**src/rtl/fifo_pkg.sv**
```systemverilog
// Shared helpers for the single-clock level FIFO: width derivation, pointer wrap,
// the push/pop operation encoding and the registered status-flag bundle.
package fifo_pkg;

    // Number of bits needed to index `value` distinct items (0 for value <= 1).
    function automatic int unsigned clog2(input int unsigned value);
        int unsigned v;
        int unsigned r;
        r = 0;
        v = (value > 0) ? value - 1 : 0;
        while (v > 0) begin
            r++;
            v = v >> 1;
        end
        return r;
    endfunction

    function automatic int unsigned addr_width(input int unsigned depth);
        return (clog2(depth) < 1) ? 1 : clog2(depth);
    endfunction

    // The count must represent 0..depth inclusive.
    function automatic int unsigned cnt_width(input int unsigned depth);
        return clog2(depth + 1);
    endfunction

    // Explicit wrap at depth-1 so that non-power-of-two depths use every slot.
    function automatic int unsigned ptr_next(input int unsigned ptr, input int unsigned depth);
        return (ptr == depth - 1) ? 0 : ptr + 1;
    endfunction

    typedef enum logic [1:0] {
        OP_IDLE = 2'b00,
        OP_POP  = 2'b01,
        OP_PUSH = 2'b10,
        OP_BOTH = 2'b11
    } fifo_op_e;

    typedef struct packed {
        logic full;
        logic empty;
        logic afull;
        logic aempty;
    } fifo_flags_t;

    // Flag values for an empty FIFO; thresholds guarantee afull=0 and aempty=1 at count 0.
    localparam fifo_flags_t FLAGS_RESET = '{full: 1'b0, empty: 1'b1, afull: 1'b0, aempty: 1'b1};

endpackage

```
**src/rtl/fifo_lvl_ram.sv**
```systemverilog
// DEPTH x DATA_WIDTH storage with one write port and one registered read port.
// A read and a write to the same slot on one edge return the old word.
module fifo_lvl_ram #(
    parameter int unsigned DATA_WIDTH = 8,
    parameter int unsigned DEPTH      = 8,
    parameter int unsigned ADDR_W     = 3
) (
    input  logic                  clk_i,
    input  logic                  rst_ni,
    input  logic                  we_i,
    input  logic [ADDR_W-1:0]     waddr_i,
    input  logic [DATA_WIDTH-1:0] wdata_i,
    input  logic                  re_i,
    input  logic [ADDR_W-1:0]     raddr_i,
    output logic [DATA_WIDTH-1:0] rdata_o
);

    logic [DATA_WIDTH-1:0] mem [DEPTH];
    logic [DATA_WIDTH-1:0] rdata_q;

    // NOTE: the array has no reset; clearing it would turn the RAM into a flop bank,
    // and the pointers already make stale contents unreachable.
    always_ff @(posedge clk_i) begin
        if (we_i) begin
            mem[waddr_i] <= wdata_i;
        end
    end

    // The read register holds its value between pops and is zero after reset.
    always_ff @(posedge clk_i or negedge rst_ni) begin
        if (!rst_ni) begin
            rdata_q <= '0;
        end else if (re_i) begin
            rdata_q <= mem[raddr_i];
        end
    end

    assign rdata_o = rdata_q;

endmodule

```
**src/rtl/sync_fifo_lvl.sv**
```systemverilog
// Single-clock FIFO of any depth >= 2 with exact fill level, programmable almost flags
// and a registered read port. Define SYNC_FIFO_LVL_ERR_EN for sticky overflow/underflow flags.
module sync_fifo_lvl
    import fifo_pkg::*;
#(
    parameter int unsigned DATA_WIDTH = 8,
    parameter int unsigned DEPTH      = 8,
    parameter int unsigned AFULL_TH   = 6,
    parameter int unsigned AEMPTY_TH  = 2,
    localparam int unsigned CNT_W     = cnt_width(DEPTH)
) (
    input  logic                  I_CLK,
    input  logic                  I_RST,
    input  logic                  I_WR_EN,
    input  logic [DATA_WIDTH-1:0] I_WR_DATA,
    input  logic                  I_RD_EN,
    output logic [DATA_WIDTH-1:0] O_RD_DATA,
    output logic                  O_RD_VALID,
    output logic                  O_FULL,
    output logic                  O_EMPTY,
    output logic                  O_AFULL,
    output logic                  O_AEMPTY,
    output logic [CNT_W-1:0]      O_COUNT
`ifdef SYNC_FIFO_LVL_ERR_EN
    ,
    input  logic                  I_CLR_ERR,
    output logic                  O_OVF,
    output logic                  O_UDF
`endif
);

    localparam int unsigned       ADDR_W     = addr_width(DEPTH);
    localparam logic [CNT_W-1:0]  DEPTH_CNT  = CNT_W'(DEPTH);
    localparam logic [CNT_W-1:0]  AFULL_CNT  = CNT_W'(AFULL_TH);
    localparam logic [CNT_W-1:0]  AEMPTY_CNT = CNT_W'(AEMPTY_TH);

    logic [ADDR_W-1:0] wr_ptr_q, wr_ptr_d;
    logic [ADDR_W-1:0] rd_ptr_q, rd_ptr_d;
    logic [CNT_W-1:0]  count_q, count_d;
    fifo_flags_t       flags_q, flags_d;
    logic              rd_valid_q;
    logic              push_ok, pop_ok;
    fifo_op_e          op;

    // A full FIFO still takes a word when the same cycle frees one; an empty one never bypasses.
    assign pop_ok  = I_RD_EN & ~flags_q.empty;
    assign push_ok = I_WR_EN & (~flags_q.full | pop_ok);
    assign op      = fifo_op_e'({push_ok, pop_ok});

    // NOTE: every always_comb output gets its default first so no path leaves it
    // unassigned, which would otherwise infer a latch.
    always_comb begin
        wr_ptr_d = wr_ptr_q;
        rd_ptr_d = rd_ptr_q;
        count_d  = count_q;

        if (push_ok) begin
            wr_ptr_d = ADDR_W'(ptr_next(32'(wr_ptr_q), DEPTH));
        end
        if (pop_ok) begin
            rd_ptr_d = ADDR_W'(ptr_next(32'(rd_ptr_q), DEPTH));
        end

        unique case (op)
            OP_PUSH: count_d = count_q + 1'b1;
            OP_POP:  count_d = count_q - 1'b1;
            default: count_d = count_q;
        endcase
    end

    // Flags come from the next count so they move on the same edge as O_COUNT.
    always_comb begin
        flags_d        = FLAGS_RESET;
        flags_d.full   = (count_d == DEPTH_CNT);
        flags_d.empty  = (count_d == '0);
        flags_d.afull  = (count_d >= AFULL_CNT);
        flags_d.aempty = (count_d <= AEMPTY_CNT);
    end

    // NOTE: sequential state uses non-blocking assignments so every register samples
    // pre-edge values regardless of statement order.
    always_ff @(posedge I_CLK or negedge I_RST) begin
        if (!I_RST) begin
            wr_ptr_q   <= '0;
            rd_ptr_q   <= '0;
            count_q    <= '0;
            flags_q    <= FLAGS_RESET;
            rd_valid_q <= 1'b0;
        end else begin
            wr_ptr_q   <= wr_ptr_d;
            rd_ptr_q   <= rd_ptr_d;
            count_q    <= count_d;
            flags_q    <= flags_d;
            rd_valid_q <= pop_ok;
        end
    end

    fifo_lvl_ram #(
        .DATA_WIDTH (DATA_WIDTH),
        .DEPTH      (DEPTH),
        .ADDR_W     (ADDR_W)
    ) u_ram (
        .clk_i   (I_CLK),
        .rst_ni  (I_RST),
        .we_i    (push_ok),
        .waddr_i (wr_ptr_q),
        .wdata_i (I_WR_DATA),
        .re_i    (pop_ok),
        .raddr_i (rd_ptr_q),
        .rdata_o (O_RD_DATA)
    );

    assign O_RD_VALID = rd_valid_q;
    assign O_FULL     = flags_q.full;
    assign O_EMPTY    = flags_q.empty;
    assign O_AFULL    = flags_q.afull;
    assign O_AEMPTY   = flags_q.aempty;
    assign O_COUNT    = count_q;

`ifdef SYNC_FIFO_LVL_ERR_EN
    logic ovf_q, udf_q;
    logic ovf_set, udf_set;

    assign ovf_set = I_WR_EN & ~push_ok;
    assign udf_set = I_RD_EN & flags_q.empty;

    // A new error in the clearing cycle must not be lost, so set has priority.
    always_ff @(posedge I_CLK or negedge I_RST) begin
        if (!I_RST) begin
            ovf_q <= 1'b0;
            udf_q <= 1'b0;
        end else begin
            if (ovf_set) begin
                ovf_q <= 1'b1;
            end else if (I_CLR_ERR) begin
                ovf_q <= 1'b0;
            end
            if (udf_set) begin
                udf_q <= 1'b1;
            end else if (I_CLR_ERR) begin
                udf_q <= 1'b0;
            end
        end
    end

    assign O_OVF = ovf_q;
    assign O_UDF = udf_q;
`endif

endmodule

```
**config.mk**
```make
export PLATFORM = ihp-sg13g2
export DESIGN_NAME = sync_fifo_lvl
export DESIGN_NICKNAME = d
export VERILOG_FILES = /design/src/rtl/fifo_pkg.sv /design/src/rtl/fifo_lvl_ram.sv /design/src/rtl/sync_fifo_lvl.sv
export SDC_FILE = /design/constraint.sdc
export NUM_CORES = 1
export LEC_CHECK = 0
export BUFFER_PORTS_ARGS = -buffer_cell sg13g2_buf_2
export CAP_MARGIN = 15
export CORE_MARGIN = 25
export CORE_UTILIZATION = 45
export CTS_BUF_LIST = sg13g2_buf_16
export DETAILED_ROUTE_END_ITERATION = 8
export PLACE_DENSITY = 0.66
export SETUP_SLACK_MARGIN = 0.4
export SLEW_MARGIN = 20
export SYNTH_ARGS = -nofsm -noshare
export SYNTH_HDL_FRONTEND = slang
export SYNTH_SLANG_ARGS = --single-unit
```
**constraint.sdc**
```tcl
create_clock -name I_CLK -period 3 [get_ports I_CLK]
set_input_delay 0.6 -clock I_CLK [delete_from_list [all_inputs] [get_ports I_CLK]]
set_output_delay 0.6 -clock I_CLK [all_outputs]
set_load 0.05 [all_outputs]
```
==> results.py, run 1 <==
metrics = {
    "run_status": {
        "outcome": "finished with violations",
        "violations": "max-fanout violations",
    },
    "grt": {
        "grt_use_metal4": 0,
        "gr-usage-metal3": 0.0886,
        "grt_pass1_wl_um": 19900,
        "grt_max_degree": 17,
        "grt_pass1_vias": 2820,
        "gr-usage-metal2": 0.148,
        "grt-ovfl-total": 0,
        "grt_antenna_before_repair": 0,
        "track_usage": 0.0575,
        "grt.busiest_layer": "Metal2",
    },
    "placement": {
        "gp_congestion": 0.501,
        "dp_cells": 426,
        "dp_hpwl_um": 9080,
        "io_buffers": 28,
        "pre_cts_ws_ps": 840,
    },
    "logic_synthesis": {
        "synth-seq-cells": 87,
        "netlist_area_sq_um": 7360,
        "syn_area_per_cell_sq_um": 22.4,
        "synth_cell_types": 29,
        "synth_cells": 329,
        "ys_warn_count": 1,
        "ys_seq_area_frac": 0.579,
    },
    "clock_tree": {
        "cts_root_buffer": "buf_16",
        "cts_max_level": 4,
        "cts_buffer_depth": 2,
        "cts_setup_buffers": 0,
        "path_clk_slew_ps": 20,
        "clock_sinks": 87,
        "cts_hold_buffers": 0,
        "cts_tree": "done",
        "clk_latency_ps": 220,
        "cts_resized": 0,
        "numCtsBuffers": 17,
    },
    "power": {
        "leakage_nw": 495,
        "peakVddDrop_mv": 3.11,
        "p_total_mw": 5.22,
        "power_density_nw_per_um2": 585,
    },
    "die": {
        "nWellTaps": 0,
        "die_area_sq_um": 31600,
        "ios": 29,
        "start_util": 0.464,
        "fp.dieW_um": 178,
        "chipHeight_um": 178,
        "rows": 33,
        "core_area_sq_um": 15900,
    },
    "sta": {
        "finalClockSkew_ps": 11.9,
        "period_share": 0.659,
        "rsz0062_at_grt": "no",
        "period_needed_ps": 1980,
        "maxSlewViolCount": 0,
        "hold_violations": 0,
        "timing.final.ws_setup_ps": 1020,
        "max_slew_margin": 0.690,
        "setup_viol_count_final": 0,
        "drv_fanout": 1,
        "tns_ps": 0,
        "tightestPinTransition_ps": 778,
        "clock.fmax_mhz": 505,
    },
    "critical_path": {
        "path_buf_inv": 2,
        "arrival_ps": 2070,
        "ff2ff_path_depth": 5,
        "timing.rr.end": "u_ram.mem[5][0]",
        "cp.required_ps": 3090,
        "crit_family": "simple AND/OR/NAND/NOR gates",
        "path_max_fanout": 8,
        "reg2reg_from": "O_EMPTY",
        "crit_cells": 6,
        "start_kind": "primary input",
        "worstSetupEndpoint": "u_ram.mem[5][0]",
        "ff2ff_setup_slack_ps": 1260,
        "critPathLaunch": "I_RD_EN",
        "critPathSlowestCell": "nand4_1",
        "slowest_delay_ps": 660,
        "crit_type": "in -> reg",
        "worstSetupEndpointType": "flip-flop",
        "crit_chain": "buf_2 > nand2_2 > buf_1 > a21oi_1 > nand4_1 > mux2_1",
    },
    "min_path": {
        "worst_hold_path_type": "reg -> reg",
    },
    "final_layout": {
        "fin_util": 0.562,
        "insertedDiodeCount": 0,
        "fill_cells": 825,
        "stdcell_count": 452,
        "areaGrowthSynthToFinish_pct": 21.3,
        "fin_nets": 457,
        "multi_input_area_sq_um": 2890,
        "layout_common_cells": "dfrbpq_1, mux2_1, tiehi",
        "drive_gt1_frac": 0.113,
        "seqCellArea_sq_um": 4260,
        "mostFrequentLayoutCell": "dfrbpq_1",
    },
    "route": {
        "num_vias": 2692,
        "route.detailed.drc": 0,
        "ant_nets": 0,
        "routedWlPerCell_um": 27.9,
        "drt-initial-drc-count": 209,
        "vias_per_cell": 5.96,
        "finalWirelength_um": 12600,
        "drtPass1Iterations": 5,
    },
    "job": {
        "maxCapViolations": 0,
    },
}
[registers in the layout, indices dropped and copies added (netlist names)]
signal / cells
O_RD_VALID: 1
u_ram.mem: 64
O_COUNT: 4
O_FULL: 1
wr_ptr_q: 3
O_AFULL: 1
u_ram.rdata_o: 8
O_AEMPTY: 1
rd_ptr_q: 3
O_EMPTY: 1
[layout make-up]
class | instances | share of cell area
flip-flops and latches | 87 | 0.478
multi-input cells | 213 | 0.324
clock buffers | 17 | 0.0864
tie cells | 64 | 0.0520
repair buffers | 55 | 0.0506
clock inverters | 9 | 0.00549
inverters | 7 | 0.00427
[cell usage after synthesis, drive strengths merged]
library cell,number,share of area
a21o,2,0.0035
a21oi,3,0.0037
a221oi,1,0.0020
a22oi,1,0.0015
and3,1,0.0017
and4,1,0.0020
buf,21,0.022
dfrbpq,87,0.58
inv,7,0.0052
mux2,66,0.16
mux4,8,0.041
nand2,15,0.015
nand2b,33,0.041
nand3,4,0.0049
nand4,6,0.0089
nor2,2,0.0020
nor2b,2,0.0025
nor3,4,0.0049
nor4,5,0.013
o21ai,45,0.055
or2,2,0.0025
or4,1,0.0020
tiehi,1,0.00099
xnor2,10,0.020
xor2,1,0.0020
[worst min path at each step]
stage,to,slack [ps],startpoint,depth (start not counted)
final,u_ram.rdata_o[3],290,u_ram.rdata_o[3],2
after global routing,u_ram.rdata_o[3],300,u_ram.rdata_o[3],2
after CTS,u_ram.rdata_o[1],280,u_ram.rdata_o[1],2
after detailed placement,u_ram.rdata_o[1],280,u_ram.rdata_o[1],2
after global placement,u_ram.rdata_o[6],270,u_ram.rdata_o[6],2
after floorplan,u_ram.mem[2][0],300,u_ram.mem[2][0],1
[worst reg2reg max path, delay by kind of cell, from the launching register on]
family | cells | stage delay (ps)
buf+inv | 1 | 140
mux | 1 | 260
compound gates | 1 | 240
flops | 1 | 190
simple gates | 2 | 780
[routing by layer]
metal,up-vias,wire (um)
Metal5,-,0
Metal4,0,257
Metal1,1424,-
Metal3,59,5540
Metal2,1209,6810
[metrics by stage]
step | hold WS (ps) | cell area (sq um)
2_1_floorplan | 297 | 7810
3_3_place_gp | 272 | 8100
3_5_place_dp | 275 | 8100
4_1_cts | 283 | 8930
5_1_grt | 299 | 8930
6_report | 285 | 8930
[power breakdown]
group	internal [mW]	switching (mW)
clock network	0.825	0.360
registers	2.36	0.259
logic	0.722	0.696
total	3.90	1.31
[cell families (layout without fill, tap and decap cells)]
kind of cell / after synthesis / after routing / synth area share
AOI/OAI and AO/OA: 52 / 52 / 0.0661
xor gates and xnor gates: 11 / 11 / 0.0217
buffers and inverters: 28 / 88 / 0.0271
DFF: 87 / 87 / 0.579
muxes: 74 / 74 / 0.204
other: 1 / 64 / 0.000986
and+or+nand+nor: 76 / 76 / 0.101
(Power assumes the default switching activity.)
==> run 2, diff against run 1 <==
Clock period 3 ns to 1.94 ns, I/O delays scaled along.
==> run 2 against run 1 <==
The run still ends with max-fanout violations unresolved; design area is 0.51% higher; first-iteration DRC count is 39% lower; sequential cell count stayed put; register-to-register slack worse by 650 ps; count of clock-buffer cells in the layout stayed put; die area stayed put; clock skew is 8.8 ps lower; wire length is 4.3% lower; global-route usage is 0.30 points lower; clock power is 55% higher; sequential share of layout area is 0.24 points lower; critical path depth is 1 lower.
==> results.py, run 2 (same netlist as run 1, synthesis figures left out) <==
metrics = {
    "die": {
        "rows": 33,
        "core_area_sq_um": 15900,
        "chipHeight_um": 178,
        "nWellTaps": 0,
        "die_area_sq_um": 31600,
        "ios": 29,
        "start_util": 0.464,
        "fp.dieW_um": 178,
    },
    "sta": {
        "hold_violations": 0,
        "tns_ps": 0,
        "timing.final.ws_setup_ps": 555,
        "rsz0062_at_grt": "no",
        "holdWs_ps": 277,
        "period_needed_ps": 1380,
        "finalClockSkew_ps": 3.17,
        "clock.fmax_mhz": 722,
        "drv_fanout": 1,
        "period_share": 0.714,
        "setup_viol_count_final": 0,
        "max_slew_margin": 0.767,
        "tightestPinTransition_ps": 583,
        "maxSlewViolCount": 0,
    },
    "route": {
        "vias_per_cell": 5.87,
        "finalWirelength_um": 12100,
        "drt-initial-drc-count": 127,
        "route.metal4.wl_um": 126,
        "dr_wl_metal3_um": 5700,
        "drt-metal2-wl_um": 6230,
        "route.detailed.drc": 0,
        "num_vias": 2688,
        "drtPass1Iterations": 4,
        "ant_nets": 0,
        "routedWlPerCell_um": 26.3,
    },
    "clock_tree": {
        "clock_sinks": 87,
        "cts_max_level": 4,
        "cts_setup_buffers": 0,
        "cts_tree": "done",
        "cts_buffer_depth": 2,
        "cts_root_buffer": "buf_16",
        "path_clk_slew_ps": 20,
        "cts_resized": 0,
        "cts_hold_buffers": 0,
        "numCtsBuffers": 17,
        "clk_latency_ps": 210,
    },
    "grt": {
        "grt_max_degree": 17,
        "grt_pass1_vias": 2865,
        "grt_antenna_before_repair": 0,
        "grt-ovfl-total": 0,
        "grt_pass1_wl_um": 19000,
        "track_usage": 0.0544,
    },
    "critical_path": {
        "ff2ff_path_depth": 3,
        "worstSetupEndpointType": "flip-flop",
        "timing.rr.end": "u_ram.mem[2][7]",
        "ff2ff_setup_slack_ps": 610,
        "crit_chain": "buf_2 > inv_1 > a21o_1 > nor4_2 > mux2_1",
        "path_buf_inv": 2,
        "critPathSlowestCell": "nor4_2",
        "slowest_delay_ps": 480,
        "reg2reg_from": "wr_ptr_q[1]",
        "start_kind": "primary input",
        "crit_type": "in -> reg",
        "path_max_fanout": 8,
        "crit_family": "simple AND/OR/NAND/NOR gates",
        "arrival_ps": 1480,
        "cp.required_ps": 2030,
    },
    "placement": {
        "dp_cells": 432,
        "io_buffers": 28,
        "dp_hpwl_um": 8970,
        "pre_cts_ws_ps": 310,
        "placed_area_sq_um": 8150,
        "gp_congestion": 0.504,
    },
    "final_layout": {
        "final_cell_area_sq_um": 8970,
        "layout_common_cells": "dfrbpq_1, mux2_1, tiehi",
        "multi_input_area_sq_um": 2890,
        "fin_nets": 463,
        "fin_util": 0.565,
        "largest_reg_flops": 64,
        "stdcell_count": 458,
        "drive_gt1_frac": 0.114,
        "mostFrequentLayoutCell": "dfrbpq_1",
        "max_flop_register": "u_ram.mem",
        "insertedDiodeCount": 0,
        "seqCellArea_sq_um": 4260,
        "areaGrowthSynthToFinish_pct": 21.9,
        "fill_cells": 821,
    },
    "min_path": {
        "min_to": "u_ram.rdata_o[6]",
        "hold_start": "u_ram.rdata_o[6]",
        "worstHoldPathCells": 2,
        "worst_hold_path_type": "reg -> reg",
    },
    "power": {
        "leakage_nw": 494,
        "p_total_mw": 8.03,
        "power_density_nw_per_um2": 895,
        "peakVddDrop_mv": 9.23,
    },
    "run_status": {
        "violations": "max-fanout violations",
        "outcome": "finished with violations",
    },
    "job": {
        "maxCapViolations": 0,
    },
}
-- run 2: cell types whose count changed in the layout (fill, tap and decap cells not counted), sizes merged --
cell and delta:
buf +6
-- run 2: per-layer routing --
| metal | part of all wire | vias up | GRT usage |
|---|---|---|---|
| Metal1 | - | 1437 | - |
| Metal4 | 0.010 | 2 | 0 |
| Metal5 | 0.00050 | - | 0 |
| Metal2 | 0.52 | 1218 | 0.129 |
| Metal3 | 0.47 | 31 | 0.0925 |
-- run 2: worst reg2reg max path: stages, from the launching register on --
cell and delay [ps]:
dfrbpq_1 270, inv_1 150, nor4_2 520, mux2_1 270
-- run 2: cell type report --
| type | instances | area share |
|---|---|---|
| clock buffer | 17 | 0.0860 |
| clock inverter | 9 | 0.00546 |
| inverter | 7 | 0.00425 |
| multi-input combinational | 213 | 0.322 |
| sequential | 87 | 0.475 |
| tie | 64 | 0.0518 |
| timing repair buffer | 61 | 0.0554 |
-- run 2: how the worst max path moves through the flow --
| stage | endpoint | start | slack [ps] | cells past startpoint |
|---|---|---|---|---|
| final | u_ram.mem[2][7] | I_WR_EN | 560 | 5 |
| after global routing | u_ram.mem[2][2] | I_WR_EN | 440 | 5 |
| after CTS | u_ram.mem[2][0] | I_WR_EN | 540 | 5 |
| after detailed placement | u_ram.mem[2][2] | I_WR_EN | 310 | 5 |
| after global placement | u_ram.mem[2][2] | I_WR_EN | 320 | 5 |
| after floorplan | u_ram.mem[0][0] | I_RD_EN | 590 | 5 |
-- run 2: power breakdown --
group | internal, mW | switching (mW)
registers | 3.64 | 0.376
logic | 1.12 | 1.04
clock network | 1.28 | 0.569
==> run 3, diff against run 2 <==
Settings changed: ABC_AREA from default to 1, PLACE_DENSITY 0.66 to 0.69.
Clock period 1.94 ns to 1.2 ns, I/O delays scaled along.
==> run 3 against run 2 <==
The flow still finishes with violations (max-fanout violations); global-route usage up 0.85 points; utilization up 7.2 points; sequential cell count unchanged; first-iteration DRC count up 40%; sequential share of layout area down 5.1 points; critical endpoint is now O_FULL; largest cell class unchanged.
==> results.py, run 3 <==
metrics = {
    "route": {
        "drtPass1Iterations": 4,
        "num_vias": 3388,
        "ant_nets": 0,
        "finalWirelength_um": 14200,
        "vias_per_cell": 5.44,
        "route.detailed.drc": 0,
        "routedWlPerCell_um": 22.9,
        "drt-initial-drc-count": 178,
    },
    "clock_tree": {
        "cts_buffer_depth": 2,
        "clk_latency_ps": 220,
        "cts_root_buffer": "buf_16",
        "cts_max_level": 4,
        "clock_sinks": 87,
        "cts_tree": "done",
        "numCtsBuffers": 17,
        "path_clk_slew_ps": 20,
    },
    "logic_synthesis": {
        "ys_top_cells_by_count": "nand2_1, dfrbpq_1, o21ai_1, nand3_1, inv_1",
        "synth_comb_area_leader": "simple AND/OR/NAND/NOR gates",
        "synth_simple_gate_area_share": 0.227,
        "synth_top_area_frac": 0.577,
        "synth-seq-cells": 87,
        "synthTopCellsByArea": "dfrbpq_1, nand2_1, o21ai_1",
        "synthFlopType": "dfrbpq_1",
        "synth_cell_types": 25,
        "ys_warn_count": 1,
        "synth_compound_area_frac": 0.118,
        "syn_area_per_cell_sq_um": 16.5,
        "synth_cells": 448,
        "synth-xor-area-share": 0.00983,
        "synthMuxAreaShare": 0,
        "synth_most_common_cell": "nand2_1",
        "yosysTopAreaCell": "dfrbpq_1",
        "ys_seq_area_frac": 0.577,
        "netlist_area_sq_um": 7380,
    },
    "critical_path": {
        "path_max_fanout": 3,
        "arrival_ps": 1230,
        "ff2ff_path_depth": 11,
        "cp.required_ps": 1280,
        "worstSetupEndpointType": "flip-flop",
        "start_kind": "flip-flop",
        "crit_type": "reg -> reg",
    },
    "placement": {
        "dp_hpwl_um": 9960,
        "gp_congestion": 0.507,
        "io_buffers": 28,
        "placed_area_sq_um": 8120,
    },
    "die": {
        "die_area_sq_um": 31700,
        "chipHeight_um": 178,
        "rows": 33,
        "ios": 29,
        "core_area_sq_um": 15900,
        "nWellTaps": 0,
        "fp.dieW_um": 178,
        "start_util": 0.465,
    },
    "final_layout": {
        "layout_common_cells": "dfrbpq_1, o21ai_1, nand2_1, tiehi, nand3_1",
        "max_flop_register": "u_ram.mem",
        "final_cell_area_sq_um": 10100,
        "mostFrequentLayoutCell": "dfrbpq_1",
        "insertedDiodeCount": 0,
        "fin_nets": 622,
        "largest_reg_flops": 64,
        "areaGrowthSynthToFinish_pct": 36.9,
        "drive_gt1_frac": 0.254,
    },
    "run_status": {
        "outcome": "finished with violations",
        "violations": "max-fanout violations",
    },
    "sta": {
        "period_share": 0.956,
        "maxSlewViolCount": 0,
        "drv_fanout": 1,
        "clock.fmax_mhz": 872,
        "tns_ps": 0,
        "holdWs_ps": 252,
        "rsz0062_at_grt": "yes",
        "setup_viol_count_final": 0,
        "tightestPinTransition_ps": 242,
        "finalClockSkew_ps": 9.22,
        "max_slew_margin": 0.903,
        "hold_violations": 0,
        "period_needed_ps": 1150,
    },
    "grt": {
        "grt_antenna_before_repair": 0,
        "grt_max_degree": 17,
        "grt_pass1_wl_um": 22400,
        "grt_pass1_vias": 3514,
        "track_usage": 0.0630,
        "grt-ovfl-total": 0,
    },
    "power": {
        "power.internal_mw": 9.91,
        "leakage_nw": 446,
        "clkPwrFrac": 0.219,
        "switching_share": 0.276,
        "power_density_nw_per_um2": 1360,
        "switchingPower_mw": 3.79,
        "peakVddDrop_mv": 39.4,
        "seqPwrFrac": 0.462,
        "p_comb_frac": 0.319,
    },
    "job": {
        "maxCapViolations": 0,
    },
    "min_path": {
        "worst_hold_path_type": "in -> async",
    },
}
[run 3: changes by cell type after synthesis, sizes merged, moves of 4 or more]
cell,change
a21oi,+11
a22oi,+4
buf,+4
inv,+28
mux2,-66
mux4,-8
nand2,+80
nand2b,-5
nand3,+51
nand4,-5
nor2,+13
nor4,-5
o21ai,+27
xnor2,-5
[run 3: cells by family after synthesis]
group	count (synthesis)
flops	87
simple gates	202
buf+inv	60
other cells	1
compound gates	93
xor+xnor	5
[run 3: worst paths after layout]
path / startpoint / end / slack [ps]
hold / removal: I_RST / u_ram.rdata_o[5] / 250
setup reg to reg: O_EMPTY / O_FULL / 50
min in group I_CLK: u_ram.mem[0][0] / u_ram.mem[0][0] / 280
max in group asynchronous: I_RST / wr_ptr_q[2] / 640
hold reg to reg: u_ram.mem[0][0] / u_ram.mem[0][0] / 280
setup / recovery: O_EMPTY / O_FULL / 50
[run 3: what timing repair did]
item,in CTS,in global routing
endpoints found under the setup margin,100,100
pin swaps,35,29
hold buffers,0,0
setup buffers,23,14
gates resized for setup,99,58
[run 3: metrics by stage]
stage / util / power [mW] / instances / setup WS [ps]
after floorplan: - / 8.62 / 511 / 229
after global routing: 0.637 / 14.4 / 623 / -41.3
final: 0.637 / 13.7 / 623 / 52.6
after global placement: 0.512 / 9.24 / 554 / 33.6
after detailed placement: 0.512 / 9.34 / 554 / -45.9
after CTS: 0.611 / 13.2 / 609 / 115
[run 3: area by class of cell]
class                           count  area, sq um
Fill cell                         779         5760
Inverter                           35          227
Clock inverter                     15         81.6
Timing Repair Buffer              105         1500
Tie cell                           64          464
Clock buffer                       17          771
Multi-Input combinational cell    300         2780
Sequential cell                    87         4280
[run 3: power by group through the flow]
| stage | Clock, mW | Combinational, mW | Sequential, mW |
|---|---|---|---|
| after floorplan | 0 | 2.19 | 6.43 |
| after global placement | 0 | 3.02 | 6.22 |
| after detailed placement | 0 | 3.09 | 6.25 |
| after CTS | 3.04 | 3.93 | 6.28 |
| after global routing | 3.17 | 4.78 | 6.43 |
| final | 3.01 | 4.37 | 6.33 |
[run 3: metal layers]
metal   global-route usage  wire length [um]  vias to the layer above
Metal1                   -                 -                     1824
Metal4                   0               115                        0
Metal2               0.163              8120                     1522
Metal3              0.0968              6000                       42
Metal5                   0                 0                        -
[run 3: critical path, stage by stage (launching register included)]
cell and delay, ps:
dfrbpq_2 190, buf_1 100, buf_8 80, nand3_1 70, buf_4 100, nand2_2 50, a21oi_2 90, nor2_2 80
nor2b_2 60, nand2_2 30, nand2_2 70, nor3_2 100
